==> src/rtl/imem_boot_pkg.sv <==
// rtl/imem_boot_pkg.sv - shared states, constants and helpers for the instruction-memory boot loader
package imem_boot_pkg;

  typedef enum logic [2:0] {IDLE, RECV, WRITE, DONE, ERROR} state_e;

  localparam int BYTES_PER_WORD = 4;
  // Also sizes the instruction memory itself, so both sides agree on the word count.
  localparam int DEFAULT_DEPTH = 32;

  function automatic int clog2(input int value);
    int r;
    r = 0;
    while ((1 << r) < value) r = r + 1;
    return r;
  endfunction

endpackage

==> src/rtl/imem_byte_packer.sv <==
// rtl/imem_byte_packer.sv - assembles little-endian 32-bit words from an accepted byte stream
module imem_byte_packer
  import imem_boot_pkg::*;
(
  input  logic        clk,
  input  logic        reset,
  input  logic        flush,
  input  logic        in_valid,
  input  logic [7:0]  in_data,
  output logic        word_valid,
  output logic [31:0] word_data
);

  logic [1:0]  lane_q, lane_d;
  logic [23:0] acc_q, acc_d;

  always_comb begin
    lane_d = lane_q;
    acc_d  = acc_q;
    if (flush) begin
      lane_d = '0;
      acc_d  = '0;
    end else if (in_valid) begin
      lane_d = lane_q + 2'd1;
      case (lane_q)
        2'd0:    acc_d[7:0]   = in_data;
        2'd1:    acc_d[15:8]  = in_data;
        2'd2:    acc_d[23:16] = in_data;
        default: acc_d        = acc_q;
      endcase
    end
  end

  always_ff @(posedge clk or posedge reset) begin
    if (reset) begin
      lane_q <= '0;
      acc_q  <= '0;
    end else begin
      lane_q <= lane_d;
      acc_q  <= acc_d;
    end
  end

  // The top byte never lands in the register: the word is complete on the handshake itself.
  assign word_valid = in_valid && (lane_q == 2'(BYTES_PER_WORD - 1));
  assign word_data  = {in_data, acc_q};

endmodule

==> src/rtl/imem_boot_loader.sv <==
// rtl/imem_boot_loader.sv - loads a byte-streamed program into instruction memory and holds the core until done
module imem_boot_loader
  import imem_boot_pkg::*;
#(
  parameter int DEPTH   = DEFAULT_DEPTH,
  parameter int LEN_W   = 6,
  parameter int TIMEOUT = 1024
) (
  input  logic                      clk,
  input  logic                      reset,
  input  logic                      load_start,
  input  logic [LEN_W-1:0]          load_len,
  input  logic                      byte_valid,
  input  logic [7:0]                byte_data,
  output logic                      byte_ready,
  output logic                      imem_we,
  output logic [clog2(DEPTH)-1:0]   imem_waddr,
  output logic [31:0]               imem_wdata,
  output logic                      cpu_hold,
  output logic                      busy,
  output logic                      done,
  output logic                      error
);

  localparam int AW = clog2(DEPTH);
  localparam int TW = clog2(TIMEOUT + 1);

  state_e           state_q, state_d;
  logic [LEN_W-1:0] len_q, len_d;
  logic [LEN_W-1:0] wcnt_q, wcnt_d;
  logic [TW-1:0]    tcnt_q, tcnt_d;
  logic [AW-1:0]    imem_waddr_q, imem_waddr_d;
  logic [31:0]      imem_wdata_q, imem_wdata_d;
  logic             byte_ready_q, imem_we_q, cpu_hold_q, busy_q, done_q, error_q;

  logic        accept, timeout_hit, flush;
  logic        word_valid;
  logic [31:0] word_data;

  assign accept      = byte_valid && byte_ready_q;
  assign timeout_hit = (state_q == RECV) && !accept && (tcnt_q == TW'(TIMEOUT - 1));
  assign flush       = (state_q != RECV) || timeout_hit;

  imem_byte_packer u_packer (
    .clk        (clk),
    .reset      (reset),
    .flush      (flush),
    .in_valid   (accept),
    .in_data    (byte_data),
    .word_valid (word_valid),
    .word_data  (word_data)
  );

  always_comb begin
    state_d      = state_q;
    len_d        = len_q;
    wcnt_d       = wcnt_q;
    tcnt_d       = tcnt_q;
    imem_waddr_d = imem_waddr_q;
    imem_wdata_d = imem_wdata_q;
    case (state_q)
      IDLE, DONE, ERROR: begin
        if (load_start) begin
          len_d  = load_len;
          wcnt_d = '0;
          tcnt_d = '0;
          if (load_len == '0)                      state_d = DONE;
          else if (32'(load_len) > 32'(DEPTH))     state_d = ERROR;
          else                                     state_d = RECV;
        end
      end
      RECV: begin
        if (word_valid) begin
          state_d      = WRITE;
          tcnt_d       = '0;
          imem_waddr_d = wcnt_q[AW-1:0];
          imem_wdata_d = word_data;
        end else if (accept) begin
          tcnt_d = '0;
        end else if (timeout_hit) begin
          state_d = ERROR;
        end else begin
          tcnt_d = tcnt_q + TW'(1);
        end
      end
      WRITE: begin
        wcnt_d  = wcnt_q + LEN_W'(1);
        tcnt_d  = '0;
        state_d = ((wcnt_q + LEN_W'(1)) == len_q) ? DONE : RECV;
      end
      default: state_d = IDLE;
    endcase
  end

  // Status flops follow the next state so every output is a clean register.
  always_ff @(posedge clk or posedge reset) begin
    if (reset) begin
      state_q      <= IDLE;
      len_q        <= '0;
      wcnt_q       <= '0;
      tcnt_q       <= '0;
      imem_waddr_q <= '0;
      imem_wdata_q <= '0;
      byte_ready_q <= 1'b0;
      imem_we_q    <= 1'b0;
      cpu_hold_q   <= 1'b1;
      busy_q       <= 1'b0;
      done_q       <= 1'b0;
      error_q      <= 1'b0;
    end else begin
      state_q      <= state_d;
      len_q        <= len_d;
      wcnt_q       <= wcnt_d;
      tcnt_q       <= tcnt_d;
      imem_waddr_q <= imem_waddr_d;
      imem_wdata_q <= imem_wdata_d;
      byte_ready_q <= (state_d == RECV);
      imem_we_q    <= (state_d == WRITE);
      cpu_hold_q   <= (state_d != DONE);
      busy_q       <= (state_d == RECV) || (state_d == WRITE);
      done_q       <= (state_d == DONE);
      error_q      <= (state_d == ERROR);
    end
  end

  assign byte_ready = byte_ready_q;
  assign imem_we    = imem_we_q;
  assign imem_waddr = imem_waddr_q;
  assign imem_wdata = imem_wdata_q;
  assign cpu_hold   = cpu_hold_q;
  assign busy       = busy_q;
  assign done       = done_q;
  assign error      = error_q;

endmodule

==> config.mk <==
export PLATFORM = ihp-sg13g2
export DESIGN_NAME = imem_boot_loader
export DESIGN_NICKNAME = d
export VERILOG_FILES = /design/src/rtl/imem_boot_pkg.sv /design/src/rtl/imem_byte_packer.sv /design/src/rtl/imem_boot_loader.sv
export SDC_FILE = /design/constraint.sdc
export NUM_CORES = 1
export LEC_CHECK = 0
export BUFFER_PORTS_ARGS = -buffer_cell sg13g2_buf_2
export CELL_PAD_IN_SITES_DETAIL_PLACEMENT = 1
export CELL_PAD_IN_SITES_GLOBAL_PLACEMENT = 1
export CORE_MARGIN = 24
export CORE_UTILIZATION = 25
export CTS_BUF_LIST = sg13g2_buf_16
export CTS_CLUSTER_SIZE = 6
export DETAILED_ROUTE_END_ITERATION = 7
export PLACE_DENSITY_LB_ADDON = 0.1
export SLEW_MARGIN = 20
export SYNTH_ARGS = -nofsm -noshare
export SYNTH_HDL_FRONTEND = slang
export SYNTH_SLANG_ARGS = --single-unit
==> constraint.sdc <==
create_clock -name clk -period 5.8 [get_ports clk]
set_clock_uncertainty 0.15 [all_clocks]
set_input_delay 0.58 -clock clk [delete_from_list [all_inputs] [get_ports clk]]
set_output_delay 0.58 -clock clk [all_outputs]
set_load 0.01 [all_outputs]
Word-level counts from Yosys, hierarchy flattened
Index checks and enable logic that the tools add are counted.
{"block": "totals", "register_bits": 95, "output_inout_bits": 43, "word_cells": 83}
{"block": "classes", "add_sub_neg": 3, "n_lt_le_gt_ge": 1, "n_eq_ne": 17, "mux": 22, "reduce_logical": 24}
{"operator": "two-way mux 24 bit", "n": 2}
{"operator": "two-way mux 11 bit", "n": 4}
{"operator": "one-hot mux 11 bit (3 select lines)", "n": 1}
{"operator": "two-way mux 8 bit", "n": 3}
{"operator": "two-way mux 3 bit", "n": 6}
{"operator": "equality test 3 x 2 -> 1 bit, second input constant", "n": 4}
{"operator": "one-hot mux 6 bit (2 select lines)", "n": 1}
{"operator": "AND reduction 2 bit", "n": 6}
{"operator": "adder 11 x 1 -> 11 bit, second input constant", "n": 1}
{"operator": "equality test 11 x 10 -> 1 bit, second input constant", "n": 1}
{"operator": "nonzero test 2 bit", "n": 5}
{"operator": "one-hot mux 3 bit (3 select lines)", "n": 1}
{"operator": "adder 6 x 1 -> 6 bit, second input constant", "n": 1}
{"operator": "equality test 3 x 1 -> 1 bit, second input constant", "n": 2}
{"operator": "equality test 3 bit, second input constant", "n": 2}
{"operator": "equality test 6 bit", "n": 1}
{"operator": "> comparator 6 bit, second input constant", "n": 1}
{"operator": "logical NOT 6 bit", "n": 1}
{"operator": "two-way mux 2 bit", "n": 3}
{"operator": "two-way mux 6 bit", "n": 1}
{"operator": "equality test 2 bit, second input constant", "n": 2}
{"operator": "logical AND 1 bit", "n": 4}
{"operator": "!= test 4 x 3 -> 1 bit, second input constant", "n": 1}
{"operator": "logical NOT 3 bit", "n": 1}
{"operator": "other kinds (11)", "n": 12}

Logic depth before layout (Yosys ltp)
Gate-level depths: netlist (run 1).
{"block": "logic_depth", "depth_word": 10, "mapped_depth": 8}

Modules after synthesis
Synthesis (run 1) repeated with hierarchy kept, for this count alone.
{"block": "hier_totals", "hier_cells": 396, "hier_area_um2": 7985.0}
{"module": "imem_boot_loader", "instances": 1, "cells_each": 288, "area_each_um2": 5742.4, "seq_area_each_um2": 3331.2}
{"module": "imem_byte_packer", "instances": 1, "cells_each": 108, "area_each_um2": 2242.6, "seq_area_each_um2": 1273.7}

Worst setup path before layout (run 1)
OpenSTA, ideal clock, no wires.
{"block": "synth_path", "path_kind": "in2reg", "startpoint": "in load_start", "endpoint": "reg tcnt_q[6]", "setup_time_ns": 0.124, "arrival_time_ns": 1.447, "required_ns": 5.526, "path_slack_ns": 4.079, "path_stages": 7, "path_buffers": 2, "path_cell_list": "buf_1 > inv_1 > a21o_1 > a221oi_1 > buf_4 > nand3_1 > a21oi_1"}
{"block": "synth_via", "elab_chain_len": 2}
{"item": "start, declared", "line_no": "imem_boot_loader.sv:11", "source": "input logic load_start,"}
{"item": "!= test 2 bit (no line)"}
{"item": "AND reduction 3 bit (no line)"}
{"item": "end signal, assigned", "line_no": "imem_boot_loader.sv:114", "source": "tcnt_q <= tcnt_d;"}
{"item": "end, declared", "line_no": "imem_boot_loader.sv:31", "source": "logic [TW-1:0] tcnt_q, tcnt_d;"}
Every way passes these cells.
A chain may end at the register's enable or synchronous reset.

Worst setup path after layout (run 1)
{"block": "layout_path", "startpoint": "in byte_valid", "endpoint": "reg imem_wdata_q[17], in the netlist imem_wdata[17]"}
{"block": "layout_via", "elab_chain_len": 3}
{"item": "start, declared", "line_no": "imem_boot_loader.sv:13", "source": "input logic byte_valid,"}
{"item": "logical AND 1 bit", "line_no": "imem_boot_loader.sv:40", "source": "assign accept = byte_valid && byte_ready_q;"}
{"item": "logical AND 1 bit", "line_no": "imem_byte_packer.sv:45", "source": "assign word_valid = in_valid && (lane_q == 2'(BYTES_PER_WORD - 1));"}
{"item": "AND reduction 2 bit (no line)"}
{"item": "end signal, assigned", "line_no": "imem_boot_loader.sv:116", "source": "imem_wdata_q <= imem_wdata_d;"}
{"item": "end, declared", "line_no": "imem_boot_loader.sv:33", "source": "logic [31:0] imem_wdata_q, imem_wdata_d;"}
Every way passes these cells.

==> impl_metrics.tcl, run 1 <==
set metrics [dict create \
    power_mw 1.93 \
    drv_fanout 1 \
    core_area_um2 29900 \
    nWellTaps 0 \
    viasPerCell 6.36 \
    ir_drop_uv 3890 \
    setup_violations 0 \
    vias 3066 \
    max-slew-margin-rel_pct 73.8 \
    cts_buffer_depth 2 \
    crit_fanout 8 \
    fin_tns_setup_ps 0 \
    n_antenna_cell 0 \
    dp.final_hpwl_um 12100 \
    cts_tree "done" \
    gp_congestion 0.515 \
    fin_crit_sh_pct 36.6 \
    first_global_vias 3470 \
    drv_slew 0 \
    synth-main-ff-cell "dfrbpq_1" \
    cts_root_buf "buf_16" \
    syn_area_um2 7740 \
    tightest_slew_ps 658 \
    overflow 0 \
    hold_buffers 0 \
    p_leak_nw 1310 \
    ioPinCount 61 \
    final_common_cell "dfrbpq_1" \
    cts_max_level 4 \
    nets 500 \
    syn_to_final_growth_pct 18.3 \
    die_h_um 224 \
    avgSynthCellArea_um2 19.9 \
    drtAntennaViolNets 0 \
    drc 0 \
    path_class "input pin to flop" \
    ys_seq_elements 94 \
    place_inst 463 \
    fin_cells 482 \
    cts_setup_buffers 0 \
    wl_metal3_um 7400 \
    initial_utilization_pct 25.9 \
    finalHoldViolCount 0 \
    rows 45 \
    crit_arrival_ps 2070 \
    drive_above_1_share_pct 16.4 \
    drt_iter0_markers 76 \
    power.density_nw_per_um2 211 \
    fp.dieW_um 224 \
    cp.required_ps 5750 \
    clock-sinks 94 \
    min_path_type "flop to flop" \
    wl_metal2_um 8190 \
    ys_types 28 \
    wl_per_cell_um 32.4 \
    dr.pass1.iters 4 \
    seq_area_frac_synth_pct 59.5 \
    status "complete, but fails checks" \
    worstSkewPairLatency_ps 210 \
    endpoint_kind "flop" \
    stdcell_area_um2 9150 \
    syn_inst 388 \
    die_area_um2 50100 \
    synth_warnings 1 \
    synth_nets 406 \
    violations "max-fanout violations" \
    routed_wl_um 15600 \
    cap_viol_max_count 0 \
    final_cell_mix "94 x dfrbpq_1, 60 x buf_2, 51 x mux2_1" \
    whs_ps 139 \
    antenna_found_initial 0 \
    port_buffers 60 \
    grt_usage_pct 4.28 \
    wl_metal4_um 26 \
    path_clk_slew_ps 20 \
    grt_max_degree 17 \
    cts.repair.resized 0 \
    place_area_um2 8370 \
    clock.fmax_mhz 471 \
    finalCriticalPeriod_ps 2120 \
    grt_pass1_wl_um 24200 \
    startpoint_type "input pin" \
    rsz0062_at_grt "no" \
    numCtsBuffers 17 \
]
## through the flow
| step | utilization, % | worst slack (ps) |
|---|---|---|
| after floorplan | - | 3240 |
| after global placement | 28.0 | 3470 |
| after detailed placement | 28.0 | 3390 |
| after CTS | 30.6 | 3650 |
| after global routing | 30.6 | 3500 |
| final | 30.6 | 3680 |
## cell usage after synthesis, types with 4 or more instances
master    instances  area [um^2]
nand3_1          31          281
and2_1           13          118
nor2_1           16          116
dfrbpq_1         94         4600
inv_1            22          120
o21ai_1          31          281
nand2b_1          4         36.3
a221oi_1          4         58.1
nand4_1           7         76.2
nor3_1            9         81.6
xor2_1            4         58.1
a21o_1           13          165
buf_1            13         94.3
a21oi_1          24          218
nor2b_1           7         63.5
nand2_1          22          160
mux2_1           51          925
## critical path, cell delays in order
cell	delay, ps
buf_2	70
nand4_1	170
nor2_1	310
buf_1	240
buf_1	240
buf_1	250
mux2_1	210
## logic make-up (layout without fill, tap and decap cells)
| kind of cell | after synthesis | after routing | synth area share [%] |
|---|---|---|---|
| compound gates | 76 | 76 | 9.94 |
| flops | 94 | 94 | 59.5 |
| mux | 51 | 51 | 12.0 |
| simple gates | 121 | 121 | 14.0 |
| xor+xnor | 6 | 6 | 1.13 |
| buf+inv | 40 | 134 | 3.49 |
## final timing paths
check	slack (ps)	depth (start not counted)	endpoint	from
worst max register to register	3760	7	imem_wdata[17]	state_q[1]
min in group asynchronous	570	2	u_packer.acc_q[11]	reset
worst min register to register	140	2	u_packer.acc_q[5]	u_packer.acc_q[5]
worst max-delay path	3680	7	imem_wdata[17]	byte_valid
max in group asynchronous	4090	5	imem_waddr[1]	reset
worst min-delay path	140	2	u_packer.acc_q[5]	u_packer.acc_q[5]
## layer usage
layer / part of all wire [%] / up-vias / global-route usage, %
Metal1: - / 1628 / -
Metal2: 52 / 1430 / 10.0
Metal3: 47 / 8 / 7.36
Metal4: 0.17 / 0 / 0
Metal5: 0 / - / 0
## state kept, by name, indices dropped and copies added (netlist names)
signal	count
tcnt_q	11
done	1
imem_we	1
cpu_hold	1
imem_waddr	5
state_q	2
error	1
u_packer.lane_q	2
byte_ready	1
u_packer.acc_q	24
busy	1
imem_wdata	32
wcnt_q	6
len_q	6
## where the power goes
group	switching [mW]	total (mW)	internal [mW]
Combinational	0.169	0.277	0.108
Clock	0.190	0.615	0.423
Sequential	0.0390	1.04	1.00
## layout make-up
class                           count  area [um^2]
Fill cell                        2076        20700
Sequential cell                    94         4600
Multi-Input combinational cell    254         2860
Timing Repair Buffer               93          784
Clock buffer                       17          771
Inverter                           22          120
Clock inverter                      2         10.9
(Power assumes the default switching activity.)
==> run 2: changes to the inputs <==
==> constraint.sdc (replaced) <==
create_clock -name clk -period 2.17 [get_ports clk]
set_clock_uncertainty 0.15 [all_clocks]
set_input_delay 0.217 -clock clk [delete_from_list [all_inputs] [get_ports clk]]
set_output_delay 0.217 -clock clk [all_outputs]
set_load 0.01 [all_outputs]
==> run 2 against run 1 <==
Effect of this change:
- the flow still finishes with violations (max-fanout violations)
- sequential power increased to 2.7 times the previous value
- non-clock buffer count is 10 higher
- global-route usage barely moved
- final cell count rose by 2.1%
- sequential cell count unchanged
- count of clock-buffer cells in the layout is the same
- via count grew 1.5%
- critical endpoint is now u_packer.acc_q[16]
- largest cell class unchanged
- highest routed layer unchanged
==> impl_metrics.tcl, run 2 (same netlist as run 1, synthesis figures left out) <==
set metrics [dict create \
    status "complete, but fails checks" \
    violations "max-fanout violations" \
    slowest_stage "nor3_2" \
    internal_power_mw 4.11 \
    cp_cell_sequence "nand4_1 -> nor3_2 -> a21oi_2 -> buf_1 -> buf_1 -> nand2_1 -> o21ai_1" \
    rr_endpoint "u_packer.acc_q[16]" \
    dr.pass1.iters 4 \
    gp_congestion 0.508 \
    stdcell_area_um2 9240 \
    cap_viol_max_count 0 \
    crit_fanout 8 \
    overflow 0 \
    final_cell_mix "94 x dfrbpq_1, 61 x buf_2, 51 x mux2_1" \
    cts.repair.resized 0 \
    fin_tns_setup_ps 0 \
    largest_register_ffs 32 \
    crit_top_cell "buf_1" \
    power_frac_comb_pct 14.4 \
    vias 3112 \
    r2r_start "tcnt_q[0]" \
    hold_start "load_len[2]" \
    ioPinCount 61 \
    ff_latch_area_um2 4600 \
    routed_wl_um 15800 \
    viasPerCell 6.33 \
    slowest_delay_ps 320 \
    rows 45 \
    path_buf_inv 2 \
    whs_ps 44.3 \
    multi_input_area_um2 2860 \
    path_clk_slew_ps 20 \
    max-slew-margin-rel_pct 83.5 \
    syn_to_final_growth_pct 19.4 \
    antenna_found_initial 0 \
    pre_cts_ws_ps 398 \
    fillers 2062 \
    setup_violations 0 \
    cts_max_level 4 \
    power.density_nw_per_um2 561 \
    drv_fanout 1 \
    grt_pass1_wl_um 24300 \
    drc 0 \
    startpoint_type "flop" \
    worstSkewPairLatency_ps 230 \
    nets 510 \
    endpoint_kind "flop" \
    path_class "flop to flop" \
    core_area_um2 29900 \
    pwr-share-clk_pct 31.7 \
    drtAntennaViolNets 0 \
    finalCriticalPeriod_ps 1720 \
    critical_path_depth 7 \
    fin_ws_ps 453 \
    min_path_type "input pin to flop" \
    hold_end "len_q[2]" \
    p_switching_mw 1.07 \
    power_mw 5.18 \
    cts_root_buf "buf_16" \
    r2r_cells 7 \
    place_area_um2 8440 \
    rsz0062_at_grt "no" \
    cp.required_ps 2110 \
    drive_above_1_share_pct 16.5 \
    cts_tree "done" \
    drt_iter0_markers 123 \
    drv_slew 0 \
    power.share.sequential_pct 54.0 \
    fp.dieW_um 224 \
    initial_utilization_pct 25.9 \
    ir_drop_uv 4190 \
    grt_max_degree 17 \
    r2r_setup_slack_ps 450 \
    cts_buffer_depth 2 \
    tightest_slew_ps 413 \
    nWellTaps 0 \
    p_leak_nw 1310 \
    hold_path_depth 3 \
    crit_arrival_ps 1660 \
    grt_usage_pct 4.28 \
    first_global_vias 3464 \
    port_buffers 60 \
    final_common_cell "dfrbpq_1" \
    cpLargestDelayFamily "simple AND/OR/NAND/NOR gates" \
    wl_per_cell_um 32.0 \
    numCtsBuffers 17 \
    die_area_um2 50100 \
    n_antenna_cell 0 \
    die_h_um 224 \
    cts_setup_buffers 0 \
    dp.final_hpwl_um 12500 \
    finalHoldViolCount 0 \
    clock.fmax_mhz 582 \
    clock-sinks 94 \
    fin_crit_sh_pct 79.1 \
    hold_buffers 0 \
    p_sw_share_pct 20.7 \
]
==> run 2: changes by cell type in the layout (fill, tap and decap cells not counted), sizes merged <==
cell         previous run  this run
buf                   110       119
dlygate4sd3             0         1
==> run 2: how the worst max path moves through the flow <==
stage | to | slack [ps] | start
5_1_grt | busy | 160 | tcnt_q[0]
4_1_cts | busy | 400 | tcnt_q[0]
3_5_place_dp | u_packer.acc_q[16] | 400 | tcnt_q[0]
6_report | u_packer.acc_q[16] | 450 | tcnt_q[0]
3_3_place_gp | busy | 410 | tcnt_q[0]
2_1_floorplan | busy | 770 | reset
==> run 2: metal layers <==
metal	global-route usage, %	vias to the layer above	wire [um]
Metal4	0	0	54
Metal1	-	1660	-
Metal2	10.0	1442	8270
Metal3	7.34	10	7440
Metal5	0	-	0
==> run 2: power groups by stage <==
stage               sequential [mW]  clock, mW  combinational, mW
detailed placement             2.82          0              0.764
global route                   2.83       1.75              0.852
finish                         2.80       1.64              0.744
global placement               2.82          0              0.758
CTS                            2.80       1.68              0.768
floorplan                      2.78          0              0.536
==> run 2: tightest hold or removal path, cell delays in order <==
cell	delay, ps
buf_2	70
nand2_1	40
o21ai_1	40
==> run 2: area by class of cell <==
| class | instances | share of cell area, % |
|---|---|---|
| flip-flops and latches | 94 | 49.9 |
| clock buffers | 17 | 8.35 |
| clock inverters | 2 | 0.118 |
| multi-input cells | 254 | 31.0 |
| repair buffers | 103 | 9.39 |
| inverters | 22 | 1.32 |
==> run 2: through the flow <==
step,instances,util [%]
after floorplan,388,-
after CTS,491,30.9
after global routing,492,30.9
after detailed placement,472,28.2
after global placement,472,28.2
final,492,30.9
==> run 3: changes to the inputs <==
==> constraint.sdc (replaced) <==
create_clock -name clk -period 1.5 [get_ports clk]
set_clock_uncertainty 0.15 [all_clocks]
set_input_delay 0.15 -clock clk [delete_from_list [all_inputs] [get_ports clk]]
set_output_delay 0.15 -clock clk [all_outputs]
set_load 0.01 [all_outputs]
==> run 3 against run 2 <==
Effect of this change:
- the flow still finishes with violations (max-fanout violations)
- non-clock buffer count increased by 39
- via count is 2.9% higher
- global-route usage is 0.20 points higher
- first-iteration DRC count shrank 43%
- count of clock-buffer cells in the layout unchanged
- critical endpoint is now byte_ready
==> impl_metrics.tcl, run 3 (same netlist as run 1, synthesis figures left out) <==
set metrics [dict create \
    status "complete, but fails checks" \
    crit_top_cell "a21oi_1" \
    power.density_nw_per_um2 789 \
    routed_wl_um 16200 \
    power.share.sequential_pct 52.5 \
    rows 45 \
    drv_fanout 1 \
    crit_fanout 3 \
    cp_cell_sequence "dlygate4sd3_1 -> buf_2 -> nor4_2 -> a21oi_1 -> a21oi_1 -> a221oi_1 -> buf_1 -> nor3_1" \
    slowest_stage "dlygate4sd3_1" \
    internal_power_mw 6.07 \
    drc 0 \
    cap_viol_max_count 0 \
    pwr-share-clk_pct 31.3 \
    fin_cells 531 \
    fin_ws_ps 110 \
    min_path_type "input pin to flop" \
    grt_pass1_wl_um 25400 \
    violations "max-fanout violations" \
    overflow 0 \
    p_switching_mw 1.62 \
    power_frac_comb_pct 16.3 \
    fin_crit_sh_pct 92.7 \
    drtAntennaViolNets 0 \
    p_sw_share_pct 21.1 \
    cts_root_buf "buf_16" \
    final_common_cell "dfrbpq_1" \
    finalHoldViolCount 0 \
    place_inst 492 \
    p_leak_nw 1280 \
    port_buffers 60 \
    cpLargestDelayFamily "buffers and inverters" \
    clock.fmax_mhz 719 \
    worstSkewPairLatency_ps 220 \
    max-slew-margin-rel_pct 89.9 \
    power_mw 7.69 \
    endpoint_kind "flop" \
    tightest_slew_ps 252 \
    dp.final_hpwl_um 12700 \
    crit_arrival_ps 1320 \
    pre_cts_ws_ps 51.6 \
    core_area_um2 29900 \
    cp.required_ps 1430 \
    cts_max_level 4 \
    wl_per_cell_um 30.5 \
    ir_drop_uv 11600 \
    die_area_um2 50100 \
    finalCriticalPeriod_ps 1390 \
    n_antenna_cell 0 \
    drv_slew 0 \
    path_class "input pin to flop" \
    path_buf_inv 3 \
    setup_violations 0 \
    ioPinCount 61 \
    antenna_found_initial 0 \
    die_h_um 224 \
    r2r_setup_slack_ps 120 \
    nWellTaps 0 \
    nets 549 \
    fin_tns_setup_ps 0 \
    initial_utilization_pct 25.9 \
    whs_ps 18.4 \
    dr.pass1.iters 4 \
    gp_congestion 0.505 \
    final_cell_mix "94 x dfrbpq_1, 78 x buf_2, 51 x mux2_1" \
    grt_max_degree 17 \
    numCtsBuffers 17 \
    grt_usage_pct 4.48 \
    drive_above_1_share_pct 20.2 \
    cts_tree "done" \
    path_clk_slew_ps 20 \
    drt_iter0_markers 70 \
    vias 3201 \
    clock-sinks 94 \
    cts_buffer_depth 2 \
    first_global_vias 3634 \
    slowest_delay_ps 360 \
    syn_to_final_growth_pct 25.9 \
    fp.dieW_um 224 \
    largest_register_ffs 32 \
    viasPerCell 6.03 \
    startpoint_type "input pin" \
]
## run 3: cell type report
cell class                 count  area, um^2
fill                        2080       20100
sequential                    94        4600
clock buffer                  17         771
timing repair buffer         142        1340
multi-input combinational    254        2890
inverter                      22         122
clock inverter                 2        10.9
## run 3: final timing paths
check,start,end,depth (start not counted)
max,load_len[2],byte_ready,8
min,byte_data[6],imem_wdata[30],2
max reg2reg,state_q[0],u_packer.acc_q[2],8
min reg2reg,tcnt_q[7],tcnt_q[7],2
max in group asynchronous,reset,state_q[0],4
min in group asynchronous,reset,imem_wdata[14],2
## run 3: layer usage
layer | GRT usage [%] | routed length [um] | up-vias
Metal1 | - | - | 1730
Metal2 | 10.4 | 8460 | 1460
Metal3 | 7.77 | 7700 | 11
Metal4 | 0 | 28 | 0
Metal5 | 0 | 0 | -
## run 3: power groups by stage
stage                     logic, mW  clock network, mW  registers, mW
after global routing           1.43               2.55           4.07
after floorplan               0.776                  0           4.03
final                          1.25               2.41           4.04
after detailed placement       1.20                  0           4.07
after global placement         1.20                  0           4.07
after CTS                      1.23               2.45           4.04
## run 3: metrics by stage
stage	area (um^2)	utilization (%)
6_report	9740	32.6
5_1_grt	9740	32.6
4_1_cts	9660	32.3
3_5_place_dp	8660	29.0
3_3_place_gp	8660	29.0
2_1_floorplan	7740	-
## run 3: repair_timing
action | CTS | global route
hold buffers | 13 | 0
endpoints found under the hold margin | 22 | 0
setup endpoints to repair | 0 | 29
setup buffers | 0 | 7
gates resized for setup | 0 | 7
